File: config.mk
export PLATFORM = asap7
export DESIGN_NAME = memoria_cache_wb
export DESIGN_NICKNAME = d
export VERILOG_FILES = /design/src/rtl/memoria_pkg.sv /design/src/rtl/memoria_cache_array.sv /design/src/rtl/memoria_cache_wb.sv
export SDC_FILE = /design/constraint.sdc
export NUM_CORES = 1
export LEC_CHECK = 0
export ABC_AREA = 1
export BUFFER_PORTS_ARGS = -buffer_cell BUFx4_ASAP7_75t_R
export CORE_MARGIN = 2.5
export CORE_UTILIZATION = 50
export CORNER = TC
export CTS_CLUSTER_SIZE = 20
export DETAILED_ROUTE_END_ITERATION = 16
export PLACE_DENSITY = 0.7
export SYNTH_ARGS = -nofsm -noshare
export SYNTH_HDL_FRONTEND = slang
export SYNTH_SLANG_ARGS = --single-unit
export TNS_END_PERCENT = 20
File: constraint.sdc
# times in ps, capacitances in fF
create_clock -name clock_in -period 515 [get_ports clock_in]
set_input_delay 128.75 -clock clock_in [delete_from_list [all_inputs] [get_ports clock_in]]
set_output_delay 128.75 -clock clock_in [all_outputs]
set_load 0.5 [all_outputs]
File: src/rtl/memoria_pkg.sv
`default_nettype none
// ============================================================================
// Module   : memoria_pkg
// Purpose  : Shared types and default sizes for the write-back L1 cache
//            (memoria_cache_wb) and its line storage (cache_array).
// Revision : 1.0 - initial parametrised, handshaked release
// ============================================================================
package memoria_pkg;

    // Default sizes of the original fixed 5-bit address / 8-bit data pair
    localparam int DEF_ADDR_W = 5;
    localparam int DEF_DATA_W = 8;
    localparam int DEF_IDX_W  = 2;
    localparam int DEF_STAT_W = 16;

    // Request FSM states
    typedef enum logic [1:0] {
        IDLE      = 2'd0,
        TAG       = 2'd1,
        WRITEBACK = 2'd2,
        FILL      = 2'd3
    } state_t;

    // Cache line layout at the default sizes; modules built with other
    // parameters declare the same field order with their own widths.
    typedef struct packed {
        logic                             valid;
        logic                             dirty;
        logic [DEF_ADDR_W-DEF_IDX_W-1:0]  tag;
        logic [DEF_DATA_W-1:0]            data;
    } line_t;

endpackage
`default_nettype wire

File: src/rtl/memoria_cache_array.sv
`default_nettype none
// ============================================================================
// Module   : cache_array
// Purpose  : Direct-mapped line storage (valid, dirty, tag, data) with a
//            combinational read by index, one synchronous write port and a
//            synchronous clear of every line on reset.
// Revision : 1.0 - initial release
// ============================================================================
module cache_array
    import memoria_pkg::*;
#(
    parameter int IDX_W  = DEF_IDX_W,
    parameter int TAG_W  = DEF_ADDR_W - DEF_IDX_W,
    parameter int DATA_W = DEF_DATA_W
) (
    input  logic              clk,
    input  logic              rst,
    input  logic [IDX_W-1:0]  rd_idx,
    output logic              rd_valid,
    output logic              rd_dirty,
    output logic [TAG_W-1:0]  rd_tag,
    output logic [DATA_W-1:0] rd_data,
    input  logic              wr_en,
    input  logic [IDX_W-1:0]  wr_idx,
    input  logic              wr_valid,
    input  logic              wr_dirty,
    input  logic [TAG_W-1:0]  wr_tag,
    input  logic [DATA_W-1:0] wr_data
);

    localparam int c_lines = 1 << IDX_W;

    logic [c_lines-1:0] r_valid;
    logic [c_lines-1:0] r_dirty;
    logic [TAG_W-1:0]   r_tag  [c_lines];
    logic [DATA_W-1:0]  r_data [c_lines];

    assign rd_valid = r_valid[rd_idx];
    assign rd_dirty = r_dirty[rd_idx];
    assign rd_tag   = r_tag[rd_idx];
    assign rd_data  = r_data[rd_idx];

    // Line storage: reset drops every line (dirty contents are discarded)
    always_ff @(posedge clk) begin
        if (rst) begin
            r_valid <= '0;
            r_dirty <= '0;
            for (int i = 0; i < c_lines; i++) begin
                r_tag[i]  <= '0;
                r_data[i] <= '0;
            end
        end else if (wr_en) begin
            r_valid[wr_idx] <= wr_valid;
            r_dirty[wr_idx] <= wr_dirty;
            r_tag[wr_idx]   <= wr_tag;
            r_data[wr_idx]  <= wr_data;
        end
    end

endmodule
`default_nettype wire

File: src/rtl/memoria_cache_wb.sv
`default_nettype none
// ============================================================================
// Module   : memoria_cache_wb
// Purpose  : Direct-mapped, write-back, write-allocate L1 (one word per line)
//            with a request FSM that writes back dirty victims and fills
//            misses over a req/ack main-memory port.
// Options  : CACHE_STATS_EN - adds saturating hit/miss counters and ports.
// Revision : 1.0 - initial release
// ============================================================================
module memoria_cache_wb
    import memoria_pkg::*;
#(
    parameter int ADDR_W = DEF_ADDR_W,
    parameter int DATA_W = DEF_DATA_W,
    parameter int IDX_W  = DEF_IDX_W,
    parameter int STAT_W = DEF_STAT_W
) (
    input  logic              clock_in,
    input  logic              reset_in,
    input  logic              req_in,
    input  logic              wren_in,
    input  logic [ADDR_W-1:0] endereco_in,
    input  logic [DATA_W-1:0] data_in,
    output logic              ready_out,
    output logic              valid_out,
    output logic [DATA_W-1:0] q_out,
    output logic              hit_cache_out,
    output logic              hit_memPrin_out,
    output logic              mem_req_out,
    output logic              mem_wren_out,
    output logic [ADDR_W-1:0] mem_addr_out,
    output logic [DATA_W-1:0] mem_data_out,
    input  logic              mem_ack_in,
    input  logic [DATA_W-1:0] mem_q_in
`ifdef CACHE_STATS_EN
    ,
    output logic [STAT_W-1:0] hit_count_out,
    output logic [STAT_W-1:0] miss_count_out
`endif
);

    localparam int c_tag_w = ADDR_W - IDX_W;

    // Reject unusable parameter sets at elaboration
    if (IDX_W < 1 || IDX_W >= ADDR_W || STAT_W < 1 || DATA_W < 1) begin : g_param_check
        $error("memoria_cache_wb: illegal ADDR_W/IDX_W/DATA_W/STAT_W combination");
    end

    // Latched request and FSM state
    state_t              r_state, w_state_nxt;
    logic                r_wren,  w_wren_nxt;
    logic [ADDR_W-1:0]   r_addr,  w_addr_nxt;
    logic [DATA_W-1:0]   r_data,  w_data_nxt;

    // Registered outputs
    logic                r_ready,     w_ready_nxt;
    logic                r_valid,     w_valid_nxt;
    logic [DATA_W-1:0]   r_q,         w_q_nxt;
    logic                r_hit_cache, w_hit_cache_nxt;
    logic                r_hit_mem,   w_hit_mem_nxt;
    logic                r_mem_req,   w_mem_req_nxt;
    logic                r_mem_wren,  w_mem_wren_nxt;
    logic [ADDR_W-1:0]   r_mem_addr,  w_mem_addr_nxt;
    logic [DATA_W-1:0]   r_mem_data,  w_mem_data_nxt;

    // Line storage interface
    logic                w_rd_valid, w_rd_dirty;
    logic [c_tag_w-1:0]  w_rd_tag;
    logic [DATA_W-1:0]   w_rd_data;
    logic                w_wr_en, w_wr_valid, w_wr_dirty;
    logic [c_tag_w-1:0]  w_wr_tag;
    logic [DATA_W-1:0]   w_wr_data;

    logic [IDX_W-1:0]    w_idx;
    logic [c_tag_w-1:0]  w_tag;
    logic                w_hit;
    logic                w_ack;

    assign w_idx = r_addr[IDX_W-1:0];
    assign w_tag = r_addr[ADDR_W-1:IDX_W];
    assign w_hit = w_rd_valid && (w_rd_tag == w_tag);
    // An acknowledge only counts while a memory request is outstanding
    assign w_ack = mem_ack_in && r_mem_req;

    cache_array #(
        .IDX_W  (IDX_W),
        .TAG_W  (c_tag_w),
        .DATA_W (DATA_W)
    ) u_cache_array (
        .clk      (clock_in),
        .rst      (reset_in),
        .rd_idx   (w_idx),
        .rd_valid (w_rd_valid),
        .rd_dirty (w_rd_dirty),
        .rd_tag   (w_rd_tag),
        .rd_data  (w_rd_data),
        .wr_en    (w_wr_en),
        .wr_idx   (w_idx),
        .wr_valid (w_wr_valid),
        .wr_dirty (w_wr_dirty),
        .wr_tag   (w_wr_tag),
        .wr_data  (w_wr_data)
    );

    // Next-state, next-output and line-update logic of the request FSM
    always_comb begin
        w_state_nxt     = r_state;
        w_wren_nxt      = r_wren;
        w_addr_nxt      = r_addr;
        w_data_nxt      = r_data;
        w_valid_nxt     = 1'b0;
        w_q_nxt         = r_q;
        w_hit_cache_nxt = r_hit_cache;
        w_hit_mem_nxt   = r_hit_mem;
        w_mem_req_nxt   = r_mem_req;
        w_mem_wren_nxt  = r_mem_wren;
        w_mem_addr_nxt  = r_mem_addr;
        w_mem_data_nxt  = r_mem_data;
        // Default line write installs the latched request as a dirty line
        w_wr_en         = 1'b0;
        w_wr_valid      = 1'b1;
        w_wr_dirty      = 1'b1;
        w_wr_tag        = w_tag;
        w_wr_data       = r_data;

        case (r_state)
            IDLE: begin
                if (req_in) begin
                    w_wren_nxt  = wren_in;
                    w_addr_nxt  = endereco_in;
                    w_data_nxt  = data_in;
                    w_state_nxt = TAG;
                end
            end

            TAG: begin
                if (w_hit) begin
                    w_state_nxt     = IDLE;
                    w_valid_nxt     = 1'b1;
                    w_hit_cache_nxt = 1'b1;
                    w_hit_mem_nxt   = 1'b0;
                    if (r_wren) begin
                        w_wr_en = 1'b1;
                    end else begin
                        w_q_nxt = w_rd_data;
                    end
                end else if (w_rd_valid && w_rd_dirty) begin
                    w_state_nxt    = WRITEBACK;
                    w_mem_req_nxt  = 1'b1;
                    w_mem_wren_nxt = 1'b1;
                    w_mem_addr_nxt = {w_rd_tag, w_idx};
                    w_mem_data_nxt = w_rd_data;
                end else if (!r_wren) begin
                    w_state_nxt    = FILL;
                    w_mem_req_nxt  = 1'b1;
                    w_mem_wren_nxt = 1'b0;
                    w_mem_addr_nxt = r_addr;
                end else begin
                    // Write-allocate into a clean/empty line needs no memory
                    w_wr_en         = 1'b1;
                    w_state_nxt     = IDLE;
                    w_valid_nxt     = 1'b1;
                    w_hit_cache_nxt = 1'b0;
                    w_hit_mem_nxt   = 1'b0;
                end
            end

            WRITEBACK: begin
                if (w_ack) begin
                    if (!r_wren) begin
                        // Request stays up, retargeted as the fill read
                        w_state_nxt    = FILL;
                        w_mem_wren_nxt = 1'b0;
                        w_mem_addr_nxt = r_addr;
                    end else begin
                        w_wr_en         = 1'b1;
                        w_mem_req_nxt   = 1'b0;
                        w_mem_wren_nxt  = 1'b0;
                        w_state_nxt     = IDLE;
                        w_valid_nxt     = 1'b1;
                        w_hit_cache_nxt = 1'b0;
                        w_hit_mem_nxt   = 1'b0;
                    end
                end
            end

            FILL: begin
                if (w_ack) begin
                    w_wr_en         = 1'b1;
                    w_wr_dirty      = 1'b0;
                    w_wr_data       = mem_q_in;
                    w_q_nxt         = mem_q_in;
                    w_mem_req_nxt   = 1'b0;
                    w_state_nxt     = IDLE;
                    w_valid_nxt     = 1'b1;
                    w_hit_cache_nxt = 1'b0;
                    w_hit_mem_nxt   = 1'b1;
                end
            end

            default: begin
                w_state_nxt = IDLE;
            end
        endcase

        w_ready_nxt = (w_state_nxt == IDLE);
    end

    // State, latched request and registered outputs
    always_ff @(posedge clock_in) begin
        if (reset_in) begin
            r_state     <= IDLE;
            r_wren      <= 1'b0;
            r_addr      <= '0;
            r_data      <= '0;
            r_ready     <= 1'b1;
            r_valid     <= 1'b0;
            r_q         <= '0;
            r_hit_cache <= 1'b0;
            r_hit_mem   <= 1'b0;
            r_mem_req   <= 1'b0;
            r_mem_wren  <= 1'b0;
            r_mem_addr  <= '0;
            r_mem_data  <= '0;
        end else begin
            r_state     <= w_state_nxt;
            r_wren      <= w_wren_nxt;
            r_addr      <= w_addr_nxt;
            r_data      <= w_data_nxt;
            r_ready     <= w_ready_nxt;
            r_valid     <= w_valid_nxt;
            r_q         <= w_q_nxt;
            r_hit_cache <= w_hit_cache_nxt;
            r_hit_mem   <= w_hit_mem_nxt;
            r_mem_req   <= w_mem_req_nxt;
            r_mem_wren  <= w_mem_wren_nxt;
            r_mem_addr  <= w_mem_addr_nxt;
            r_mem_data  <= w_mem_data_nxt;
        end
    end

    assign ready_out       = r_ready;
    assign valid_out       = r_valid;
    assign q_out           = r_q;
    assign hit_cache_out   = r_hit_cache;
    assign hit_memPrin_out = r_hit_mem;
    assign mem_req_out     = r_mem_req;
    assign mem_wren_out    = r_mem_wren;
    assign mem_addr_out    = r_mem_addr;
    assign mem_data_out    = r_mem_data;

`ifdef CACHE_STATS_EN
    logic [STAT_W-1:0] r_hit_cnt, r_miss_cnt;

    // One saturating counter step per response, chosen by its hit flag
    always_ff @(posedge clock_in) begin
        if (reset_in) begin
            r_hit_cnt  <= '0;
            r_miss_cnt <= '0;
        end else if (w_valid_nxt) begin
            if (w_hit_cache_nxt) begin
                if (r_hit_cnt != '1) r_hit_cnt <= r_hit_cnt + STAT_W'(1);
            end else begin
                if (r_miss_cnt != '1) r_miss_cnt <= r_miss_cnt + STAT_W'(1);
            end
        end
    end

    assign hit_count_out  = r_hit_cnt;
    assign miss_count_out = r_miss_cnt;
`endif

endmodule
`default_nettype wire
# Word level (Yosys, flattened, before mapping)

Memory sizes are Yosys's and may differ from the RTL's. A register that Yosys moved wholly into a read port is not among the register bits.
Cells that the tools add are included.

RAM bits: 44
Memories: 2
Bits of input ports: 26
Word-level logic and storage cells: 123
Flip-flop bits (word level): 51
Output and inout bits: 27

Memory list:

| name                 | words | bits a word | rd ports | clocked after Yosys merged registers in | wr ports | line                      | RTL |
|---|---|---|---|---|---|---|---|
| u_cache_array.r_data | 4     | 8           | 1        | 1                                       | 4        | memoria_cache_array.sv:36 | `logic [DATA_W-1:0] r_data [c_lines];` |
| u_cache_array.r_tag  | 4     | 3           | 1        | 1                                       | 4        | memoria_cache_array.sv:35 | `logic [TAG_W-1:0] r_tag [c_lines];` |

$lt $le $gt $ge: 2
Equal/unequal tests: 12
Reduce and logical (&&, ||, !) cells: 18
Muxes and demuxes: 72
Bitwise logic cells: 2

Operators with widths:

| cell               | number |
|---|---|
| $mux 8             | 6 |
| $mux 1             | 36 |
| $mux 2             | 12 |
| $mux 5             | 4 |
| $pmux 8 s2         | 1 |
| $pmux 1 s3         | 5 |
| $ne 2x2->1 const B | 6 |
| $reduce_and 4->1   | 3 |
| $pmux 5 s2         | 1 |
| $pmux 2 s4         | 1 |
| $reduce_or 8->1    | 1 |
| $ne 3x3->1 const B | 2 |
| $reduce_and 3->1   | 2 |
| $reduce_and 6->1   | 1 |
| $bmux 1 s2         | 2 |
| $bwmux 4           | 1 |
| $eq 2x2->1 const B | 2 |
| $logic_and 1x1->1  | 4 |
| $logic_not 2->1    | 2 |
| $or 4x4->4         | 1 |
| $reduce_bool 2->1  | 2 |
| $eq 3x3->1         | 1 |
| $lt 2x3->1 const B | 1 |
| $mux 3             | 1 |
| other kinds (8)    | 8 |

# Longest topological paths before layout

Gate-level depths: netlist of run 1.

Depth after elaboration: 11
Mapped depth: 14
Gate-level depth less buffers: 13

# Modules after synthesis

A second synthesis of run 1 with hierarchy kept.

Cells, all modules: 624
Area total of the unflattened synthesis: 80.073 µm²

By module, submodules not included:

| module           | area an instance (µm²) | times used | seq. area each (µm²) | cells an instance |
|---|---|---|---|---|
| cache_array      | 43.973                 | 1          | 15.163               | 328 |
| memoria_cache_wb | 36.100                 | 1          | 12.539               | 296 |

# Worst setup path after synthesis of run 1

No wires, ideal clock.

Path type: input to register
From: input mem_ack_in
To: memory u_cache_array.r_data[1][5] (netlist bit)
Cell stages on the path: 9
Path slack: 143.6 ps
Required time: 494.8 ps
Arrival time: 351.1 ps
Setup time: 20.2 ps
Path buffers: 1
Cells stage by stage: AND2x2 -> AND2x2 -> INVx1 -> BUFx2 -> NOR2x1 -> AO21x1 -> NOR3x1 -> NAND2x1 -> NAND2x2

RTL lines:

| what               | line                      | RTL |
|---|---|---|
| start: declaration | memoria_cache_wb.sv:33    | `input logic mem_ack_in,` |
| end: declaration   | memoria_cache_array.sv:36 |  |

==> impl_metrics.env, run 1 <==
export IMPL_outcome="completed"
export IMPL_hpwl_mm=1.23
export IMPL_syn_to_final_growth_pct=9.10
export IMPL_fin_cells=822
export IMPL_cts_tree="done"
export IMPL_grtUsageTotal_pct=6.20
export IMPL_io_pins=53
export IMPL_regArea_um2=28.3
export IMPL_max_slew_margin_pct=49.4
export IMPL_die_area_um2=321
export IMPL_tns_ps=0
export IMPL_fin_area_um2=91.2
export IMPL_hp_class="flip-flop to flip-flop"
export IMPL_clk_latency_ps=67
export IMPL_dr_pass1_iters=4
export IMPL_cts_sinks=97
export IMPL_grt_overflow_total=0
export IMPL_ys_seq_elements=97
export IMPL_placed_cell_area_um2=89.3
export IMPL_fin_crit_ps=437
export IMPL_drt_initial_drc_count=96
export IMPL_finalSetupViolCount=0
export IMPL_antenna_left=0
export IMPL_synth_top_area_share_pct=33.8
export IMPL_start_util_pct=51.3
export IMPL_drive_above_1_share_pct=30.8
export IMPL_timing_final_crit_share_pct=84.9
export IMPL_ys_types=29
export IMPL_dp_slack_ps=80.7
export IMPL_maxCapViolations=0
export IMPL_core_area_um2=163
export IMPL_cp_arrival_ps=490
export IMPL_grt_start_max_net_pins=32
export IMPL_ys_seq_area_share_pct=33.8
export IMPL_final_max_slew_viol_count=0
export IMPL_cp_max_fo=13
export IMPL_yosysMostFrequentCell="NAND2x1"
export IMPL_multiInputGateArea_um2=46.9
export IMPL_wl_per_cell_um=1.99
export IMPL_yosysWarningCount=1
export IMPL_post_cts_setup_buffers=0
export IMPL_netlist_top_cells_count="NAND2x1 (119), INVx1 (103), DFFHQNx1 (97)"
export IMPL_drc=0
export IMPL_skew_ps=5.36
export IMPL_syn_area_um2=83.6
export IMPL_die_y_um=17.9
export IMPL_hold_viol=0
export IMPL_synthTopCellsByArea="DFFHQNx1 (34%), NAND2x1 (12%), NAND2x2 (10%), AO21x1 (5.7%), AOI21x1 (5.4%)"
export IMPL_vias=5309
export IMPL_cts_root_buf="BUFx4"
export IMPL_nets=749
export IMPL_async_reset_ff_share_pct=0
export IMPL_dp_cells=806
export IMPL_hold_buffers=0
export IMPL_gp_congestion=0.541
export IMPL_setup_ws_ps=78.0
export IMPL_routed_wl_mm=1.63
export IMPL_grt_pass1_vias=5082
export IMPL_syn_avg_cell_area_um2=0.123
export IMPL_yosysTopAreaCell="DFFHQNx1"
export IMPL_syn_nets=707
export IMPL_antenna_cells=0
export IMPL_critPathRequiredTime_ps=568
export IMPL_io_buffer_count=52
export IMPL_die_x_um=17.9
export IMPL_critPathCaptureType="flip-flop"
export IMPL_worst_slew_pin_slew_ps=162
export IMPL_clk_path_buf_depth=2
export IMPL_cts_clk_slew_worst_paths_ps=30
export IMPL_power_leakage_nw=85.7
export IMPL_grt_pass1_wl_mm=2.57
export IMPL_fillers=866
export IMPL_cts_buffers=9
export IMPL_power_density_nw_per_um2=5900
export IMPL_ir_drop_mv=1.89
export IMPL_max_freq_ghz=2.29
export IMPL_crit_type="flip-flop to flip-flop"
export IMPL_synth_top_flop_cell="DFFHQNx1"
export IMPL_syn_inst=681
export IMPL_cts_resized_gates=0
export IMPL_h_tree_depth=3
export IMPL_viasPerCell=6.46
export IMPL_num_rows=47
export IMPL_cp_start_kind="flip-flop"
export IMPL_rsz0062_at_grt="false"
==> layout by cell type (no fill, tap or decap) <==
| cell | n |
|---|---|
| AND2x2 | 21 |
| AND2x4 | 1 |
| AND3x1 | 4 |
| AO21x1 | 54 |
| AOI211x1 | 1 |
| AOI21x1 | 39 |
| AOI22x1 | 4 |
| BUFx10 | 3 |
| BUFx3 | 11 |
| BUFx4 | 61 |
| BUFx4f | 2 |
| BUFx6f | 1 |
| DFFHQNx1 | 97 |
| INVx1 | 103 |
| INVx2 | 4 |
| INVx3 | 4 |
| INVx5 | 1 |
| NAND2x1 | 119 |
| NAND2x2 | 60 |
| NAND3x1 | 1 |
| NOR2x1 | 33 |
| NOR2x2 | 8 |
| NOR3x1 | 11 |
| OA211x2 | 7 |
| OA21x2 | 37 |
| OAI21x1 | 36 |
| OR2x2 | 1 |
| OR3x1 | 2 |
| XOR2x2 | 2 |
==> layout make-up <==
type / instances / area share [%]
repair buffers: 64 / 7.03
flip-flops and latches: 97 / 31.0
inverters: 110 / 5.43
multi-input cells: 441 / 51.4
clock buffers: 14 / 1.93
clock inverters: 2 / 0.192
well taps: 94 / 3.01
==> critical path, cell delays in order, from the launching register on <==
cell and delay [ps]:
DFFHQNx1 92, AND2x2 66, AOI22x1 23, AND2x4 29, NOR2x2 18, INVx1 14
AOI21x1 24, OAI21x1 34, AOI21x1 44, BUFx6f 41, NAND2x2 14, NAND2x2 12
==> layer usage <==
layer	up-vias	wire [um]	GRT usage (%)
M6	0	0	0
M7	-	0	0
M2	2843	682	14.7
M1	2195	-	-
M4	42	123	1.19
M3	229	772	12.0
M5	0	54	2.14
==> worst paths after layout <==
kind,from,to,slack [ps],cells past startpoint
min reg2reg,u_cache_array.r_valid[2],u_cache_array.r_valid[2],53,1
max,r_addr[0],u_cache_array.r_data[3][3],78,11
min,u_cache_array.r_valid[2],u_cache_array.r_valid[2],53,1
max reg2reg,r_addr[0],u_cache_array.r_data[3][3],78,11
==> cell families (layout without fill, tap and decap cells) <==
kind of cell	count (synthesis)	count (layout)	synth area share, %
flops	97	97	33.8
xor+xnor	2	2	0.384
compound gates	178	178	22.5
buf+inv	143	190	10.1
simple gates	261	261	33.2
==> through the flow <==
stage | hold slack [ps] | util [%] | power [mW]
CTS | 53.6 | 55.9 | 0.540
finish | 53.1 | 55.9 | 0.538
global route | 54.7 | 55.9 | 0.555
global placement | 53.4 | 54.7 | 0.407
floorplan | 52.1 | - | 0.386
detailed placement | 53.9 | 54.7 | 0.407
==> power by group <==
group	total [mW]	switching (mW)	internal, mW
Clock	0.141	0.0759	0.0650
Sequential	0.250	0.0106	0.240
Combinational	0.147	0.0909	0.0562
Total	0.538	0.177	0.361
==> registers in the layout, summed over array words and instances (netlist names), 2 cells and up, named ones only <==
name                   flops
r_state                    2
u_cache_array.r_data      32
u_cache_array.r_valid      4
q_out                      8
r_addr                     5
u_cache_array.r_tag       12
mem_addr_out               5
u_cache_array.r_dirty      4
r_data                     8
mem_data_out               8
Note: power is estimated with default switching activity, not from simulation.
==> inputs of run 2 (changes only) <==
--- a/config.mk
+++ b/config.mk
@@ -5,14 +5,14 @@
 export SDC_FILE = /design/constraint.sdc
 export NUM_CORES = 1
 export LEC_CHECK = 0
-export ABC_AREA = 1
+export ABC_AREA = 0
 export BUFFER_PORTS_ARGS = -buffer_cell BUFx4_ASAP7_75t_R
 export CORE_MARGIN = 2.5
 export CORE_UTILIZATION = 50
 export CORNER = TC
 export CTS_CLUSTER_SIZE = 20
 export DETAILED_ROUTE_END_ITERATION = 16
-export PLACE_DENSITY = 0.7
+export PLACE_DENSITY = 0.71
 export SYNTH_ARGS = -nofsm -noshare
 export SYNTH_HDL_FRONTEND = slang
 export SYNTH_SLANG_ARGS = --single-unit
==> constraint.sdc (replaced) <==
# times in ps, capacitances in fF
create_clock -name clock_in -period 438 [get_ports clock_in]
set_input_delay 109.5 -clock clock_in [delete_from_list [all_inputs] [get_ports clock_in]]
set_output_delay 109.5 -clock clock_in [all_outputs]
set_load 0.5 [all_outputs]
==> impl_metrics.env, run 2 <==
export IMPL_syn_nets=581
export IMPL_largest_reg_flops=32
export IMPL_hold_path_startpoint="u_cache_array.r_dirty[1]"
export IMPL_hpwl_mm=1.09
export IMPL_h_tree_depth=3
export IMPL_ys_seq_elements=97
export IMPL_drc=0
export IMPL_hold_buffers=0
export IMPL_fin_cells=677
export IMPL_finalSetupViolCount=0
export IMPL_die_y_um=16.9
export IMPL_grt_use_m2_pct=13.2
export IMPL_fin_area_um2=77.5
export IMPL_crit_type="flip-flop to flip-flop"
export IMPL_synth_top_area_share_pct=40.1
export IMPL_power_density_nw_per_um2=8100
export IMPL_rsz0062_at_grt="false"
export IMPL_hold_viol=0
export IMPL_wl_per_cell_um=2.15
export IMPL_syn_area_um2=70.5
export IMPL_cp_start_kind="flip-flop"
export IMPL_grtUsageTotal_pct=6.14
export IMPL_die_area_um2=285
export IMPL_hold_depth=1
export IMPL_start_util_pct=51.4
export IMPL_synth_top_flop_cell="DFFHQNx1"
export IMPL_cp_arrival_ps=434
export IMPL_drive_above_1_share_pct=28.9
export IMPL_netlist_top_cells_count="DFFHQNx1 (97), INVx1 (79), AO21x1 (58)"
export IMPL_ir_drop_mv=3.34
export IMPL_grt_pass1_vias=4358
export IMPL_yosysTopAreaCell="DFFHQNx1"
export IMPL_regMostFlops="u_cache_array.r_data"
export IMPL_vias=4943
export IMPL_gp_congestion=0.547
export IMPL_num_rows=43
export IMPL_grt_overflow_total=0
export IMPL_syn_to_final_growth_pct=9.84
export IMPL_critPathRequiredTime_ps=491
export IMPL_setup_ws_ps=57.9
export IMPL_cts_root_buf="BUFx4"
export IMPL_finalPower_mw=0.628
export IMPL_routed_wl_mm=1.46
export IMPL_skew_ps=5.56
export IMPL_ys_seq_area_share_pct=40.1
export IMPL_async_reset_ff_share_pct=0
export IMPL_final_max_slew_viol_count=0
export IMPL_placed_cell_area_um2=75.5
export IMPL_antenna_left=0
export IMPL_syn_inst=555
export IMPL_cp_max_fo=32
export IMPL_outcome="completed"
export IMPL_layout_common_cells="DFFHQNx1 (97), INVx1 (79), BUFx4 (61)"
export IMPL_hp_class="flip-flop to flip-flop"
export IMPL_use_m4_pct=2.12
export IMPL_clk_latency_ps=68
export IMPL_power_leakage_nw=72.7
export IMPL_yosysMostFrequentCell="DFFHQNx1"
export IMPL_tns_ps=0
export IMPL_yosysWarningCount=1
export IMPL_grt_pass1_wl_mm=2.24
export IMPL_hold_end="u_cache_array.r_dirty[1]"
export IMPL_use_m3_pct=12.4
export IMPL_cts_clk_slew_worst_paths_ps=30
export IMPL_post_cts_setup_buffers=0
export IMPL_viasPerCell=7.30
export IMPL_cts_tree="done"
export IMPL_grt_start_max_net_pins=35
export IMPL_dr_pass1_iters=4
export IMPL_cts_sinks=97
export IMPL_grt_busiest_layer="M2"
export IMPL_critPathCaptureType="flip-flop"
export IMPL_clk_path_buf_depth=2
export IMPL_max_freq_ghz=2.63
export IMPL_ys_types=32
export IMPL_r2r_slack_ps=58
export IMPL_cts_resized_gates=0
export IMPL_dp_cells=661
export IMPL_antenna_cells=0
export IMPL_max_slew_margin_pct=49.6
export IMPL_top_regs="u_cache_array.r_data (32), u_cache_array.r_tag (12)"
export IMPL_synthTopCellsByArea="DFFHQNx1 (40%), AO21x1 (7.2%), OA211x2 (6.3%), NAND2x1 (6.0%), AO32x1 (5.6%)"
export IMPL_cts_buffers=9
export IMPL_io_buffer_count=52
export IMPL_wl_m2_um=552
export IMPL_dp_slack_ps=44.0
export IMPL_fin_crit_ps=380
export IMPL_maxCapViolations=0
export IMPL_die_x_um=16.9
export IMPL_syn_avg_cell_area_um2=0.127
export IMPL_io_pins=53
export IMPL_nets=612
export IMPL_timing_final_crit_share_pct=86.8
export IMPL_core_area_um2=137
export IMPL_rr_endpoint="u_cache_array.r_data[0][0]"
export IMPL_m4_length_um=141
export IMPL_drt_initial_drc_count=114
export IMPL_dr_wl_m3_um=707
export IMPL_r2r_cells=7
export IMPL_final_common_cell="DFFHQNx1"
export IMPL_worst_slew_pin_slew_ps=161
[run 2: cell types whose count changed after synthesis, sizes merged, moves of 5 or more]
cell    delta
OA21      -28
INV       -30
OR2        +5
NAND2    -131
AO21      +12
AOI21     -26
NOR3      -10
AO32      +34
BUF       +12
OA211     +31
OAI21     -32
AOI211     +9
AND4      +20
[run 2: metrics by stage]
stage / utilization (%) / hold WS, ps
finish: 56.4 / 51.0
global route: 56.4 / 53.6
CTS: 56.4 / 51.9
detailed placement: 55.0 / 52.5
global placement: 55.0 / 51.5
floorplan: - / 50.1
[run 2: routing by layer]
metal	up-vias	part of all wire (%)
M7	-	0
M1	1968	-
M4	36	9.7
M2	2671	38
M3	268	49
M6	0	0
M5	0	3.6
[run 2: power by group]
group          switching (mW)  total [mW]  internal [mW]
registers              0.0126       0.298          0.286
clock network          0.0875       0.166         0.0785
logic                  0.0941       0.163         0.0694
total                   0.194       0.628          0.434
[run 2: worst max-delay path by stage]
stage                     from                         end  slack [ps]  cells past startpoint
floorplan           mem_ack_in  u_cache_array.r_data[3][1]         103                      9
global placement    mem_ack_in  u_cache_array.r_data[0][6]          49                      8
global route         flip-flop  u_cache_array.r_data[1][5]          44                      7
finish               flip-flop  u_cache_array.r_data[0][0]          58                      7
CTS                  flip-flop   u_cache_array.r_tag[2][2]          59                      8
detailed placement  mem_ack_in  u_cache_array.r_data[2][3]          44                      8
[run 2: cells by family (layout without fill, tap and decap cells)]
| kind of cell | after synthesis | in the layout | synth area share (%) |
|---|---|---|---|
| AOI/OAI and AO/OA | 185 | 185 | 30.0 |
| and+or+nand+nor | 147 | 147 | 18.9 |
| buffers and inverters | 125 | 161 | 10.8 |
| DFF | 97 | 97 | 40.1 |
| xor gates and xnor gates | 1 | 1 | 0.227 |
[run 2: area by class of cell]
class / count / area [um^2]
inverter: 80 / 3.51
tap: 86 / 2.51
timing repair buffer: 65 / 6.56
fill: 769 / 59.8
sequential: 97 / 28.3
clock buffer: 13 / 1.75
multi-input combinational: 333 / 34.6
clock inverter: 3 / 0.219
[run 2: critical path, cell delays in order, from the launching register on]
cell,delay [ps]
DFFHQNx1,101
NAND2x1,15
OA211x2,45
OR3x1,33
AOI22x1,26
AO31x2,39
AND2x2,61
AO32x1,38
==> inputs of run 3 (changes only) <==
--- a/config.mk
+++ b/config.mk
@@ -13,6 +13,7 @@
 export CTS_CLUSTER_SIZE = 20
 export DETAILED_ROUTE_END_ITERATION = 16
 export PLACE_DENSITY = 0.71
+export RECOVER_POWER = 50
 export SYNTH_ARGS = -nofsm -noshare
 export SYNTH_HDL_FRONTEND = slang
 export SYNTH_SLANG_ARGS = --single-unit
==> impl_metrics.env, run 3 (synthesized netlist as in run 2, its figures left out) <==
export IMPL_clk_path_buf_depth=2
export IMPL_post_cts_setup_buffers=0
export IMPL_max_freq_ghz=2.63
export IMPL_power_leakage_nw=72.5
export IMPL_h_tree_depth=3
export IMPL_tns_ps=0
export IMPL_nets=612
export IMPL_max_slew_margin_pct=49.1
export IMPL_final_max_slew_viol_count=0
export IMPL_cts_resized_gates=0
export IMPL_cp_max_fo=13
export IMPL_cts_sinks=97
export IMPL_grt_overflow_total=0
export IMPL_largest_reg_flops=32
export IMPL_placed_cell_area_um2=75.5
export IMPL_wl_per_cell_um=2.14
export IMPL_hold_viol=0
export IMPL_crit_type="flip-flop to flip-flop"
export IMPL_num_rows=43
export IMPL_p_switching_mw=0.194
export IMPL_rsz0062_at_grt="false"
export IMPL_grt_pass1_wl_mm=2.24
export IMPL_dr_wl_m3_um=707
export IMPL_hp_class="flip-flop to flip-flop"
export IMPL_drc=0
export IMPL_final_hold_worst_slack_ps=51.0
export IMPL_die_y_um=16.9
export IMPL_wl_m2_um=549
export IMPL_core_area_um2=137
export IMPL_cts_buffers=9
export IMPL_layout_common_cells="DFFHQNx1 (97), INVx1 (79), BUFx4 (61)"
export IMPL_p_int_mw=0.433
export IMPL_die_area_um2=285
export IMPL_r2r_slack_ps=58
export IMPL_critPathRequiredTime_ps=491
export IMPL_cts_tree="done"
export IMPL_skew_ps=5.50
export IMPL_p_sw_share_pct=30.9
export IMPL_timing_final_crit_share_pct=86.7
export IMPL_pwr_share_seq_pct=47.6
export IMPL_pwr_share_comb_pct=26.0
export IMPL_antenna_cells=0
export IMPL_maxCapViolations=0
export IMPL_fin_area_um2=77.4
export IMPL_fin_cells=677
export IMPL_grt_start_max_net_pins=35
export IMPL_cp_start_kind="flip-flop"
export IMPL_clk_latency_ps=68
export IMPL_gp_congestion=0.547
export IMPL_start_util_pct=51.4
export IMPL_m4_length_um=138
export IMPL_fin_crit_ps=380
export IMPL_drive_above_1_share_pct=28.9
export IMPL_dr_pass1_iters=4
export IMPL_cp_arrival_ps=433
export IMPL_grtUsageTotal_pct=6.14
export IMPL_critPathCaptureType="flip-flop"
export IMPL_syn_to_final_growth_pct=9.78
export IMPL_outcome="completed"
export IMPL_io_pins=53
export IMPL_dp_cells=661
export IMPL_hpwl_mm=1.09
export IMPL_power_density_nw_per_um2=8100
export IMPL_top_regs="u_cache_array.r_data (32), u_cache_array.r_tag (12)"
export IMPL_regMostFlops="u_cache_array.r_data"
export IMPL_clkPwrFrac_pct=26.4
export IMPL_die_x_um=16.9
export IMPL_vias=4912
export IMPL_antenna_left=0
export IMPL_cts_root_buf="BUFx4"
export IMPL_routed_wl_mm=1.45
export IMPL_worst_slew_pin_slew_ps=163
export IMPL_drt_initial_drc_count=128
export IMPL_cts_clk_slew_worst_paths_ps=30
export IMPL_final_common_cell="DFFHQNx1"
export IMPL_ir_drop_mv=3.28
export IMPL_finalSetupViolCount=0
export IMPL_grt_pass1_vias=4358
export IMPL_viasPerCell=7.26
export IMPL_io_buffer_count=52
export IMPL_hold_buffers=0
==> run 3: cell count changes in the layout (fill, tap and decap cells not counted) <==
cell,before,now
BUFx2,1,4
BUFx3,11,8
==> run 3: worst paths after layout <==
kind / start / to / depth (start not counted)
setup / recovery: flip-flop / u_cache_array.r_data[0][0] / 8
setup reg to reg: flip-flop / u_cache_array.r_data[0][0] / 8
hold / removal: u_cache_array.r_dirty[1] / u_cache_array.r_dirty[1] / 1
hold reg to reg: u_cache_array.r_dirty[1] / u_cache_array.r_dirty[1] / 1
==> run 3: final cells by class <==
type / count / area (um^2)
fillers: 769 / 59.9
flip-flops and latches: 97 / 28.3
inverters: 80 / 3.51
clock inverters: 3 / 0.219
clock buffers: 13 / 1.75
multi-input cells: 333 / 34.6
repair buffers: 65 / 6.52
well taps: 86 / 2.51
==> run 3: per-stage QoR <==
stage / total power [mW] / utilization, % / worst slack [ps]
after CTS: 0.630 / 56.4 / 58.6
final: 0.627 / 56.4 / 58.2
after global routing: 0.646 / 56.4 / 44.1
after detailed placement: 0.473 / 55.0 / 44.0
after global placement: 0.472 / 55.0 / 48.6
after floorplan: 0.449 / - / 103
==> run 3: critical path: stages, from the launching register on <==
cell and delay [ps]:
DFFHQNx1 101, NAND2x1 15, OA211x2 40, NOR2x1 19, XNOR2x2 44, AO31x2 33
BUFx6f 29, AOI21x1 36, AO32x1 41
==> run 3: layer usage <==
layer	global-route usage, %	vias to the layer above	share of wire, %
M7	0	-	0
M6	0	0	0
M2	13.2	2642	38
M3	12.4	263	49
M1	-	1968	-
M5	2.14	0	3.7
M4	2.12	39	9.5
==> run 3: power groups by stage <==
stage                     Sequential [mW]  Clock (mW)  Combinational, mW
after floorplan                     0.306           0              0.142
after global placement              0.310           0              0.162
after detailed placement            0.310           0              0.163
after CTS                           0.299       0.168              0.164
after global routing                0.299       0.175              0.171
final                               0.298       0.166              0.163
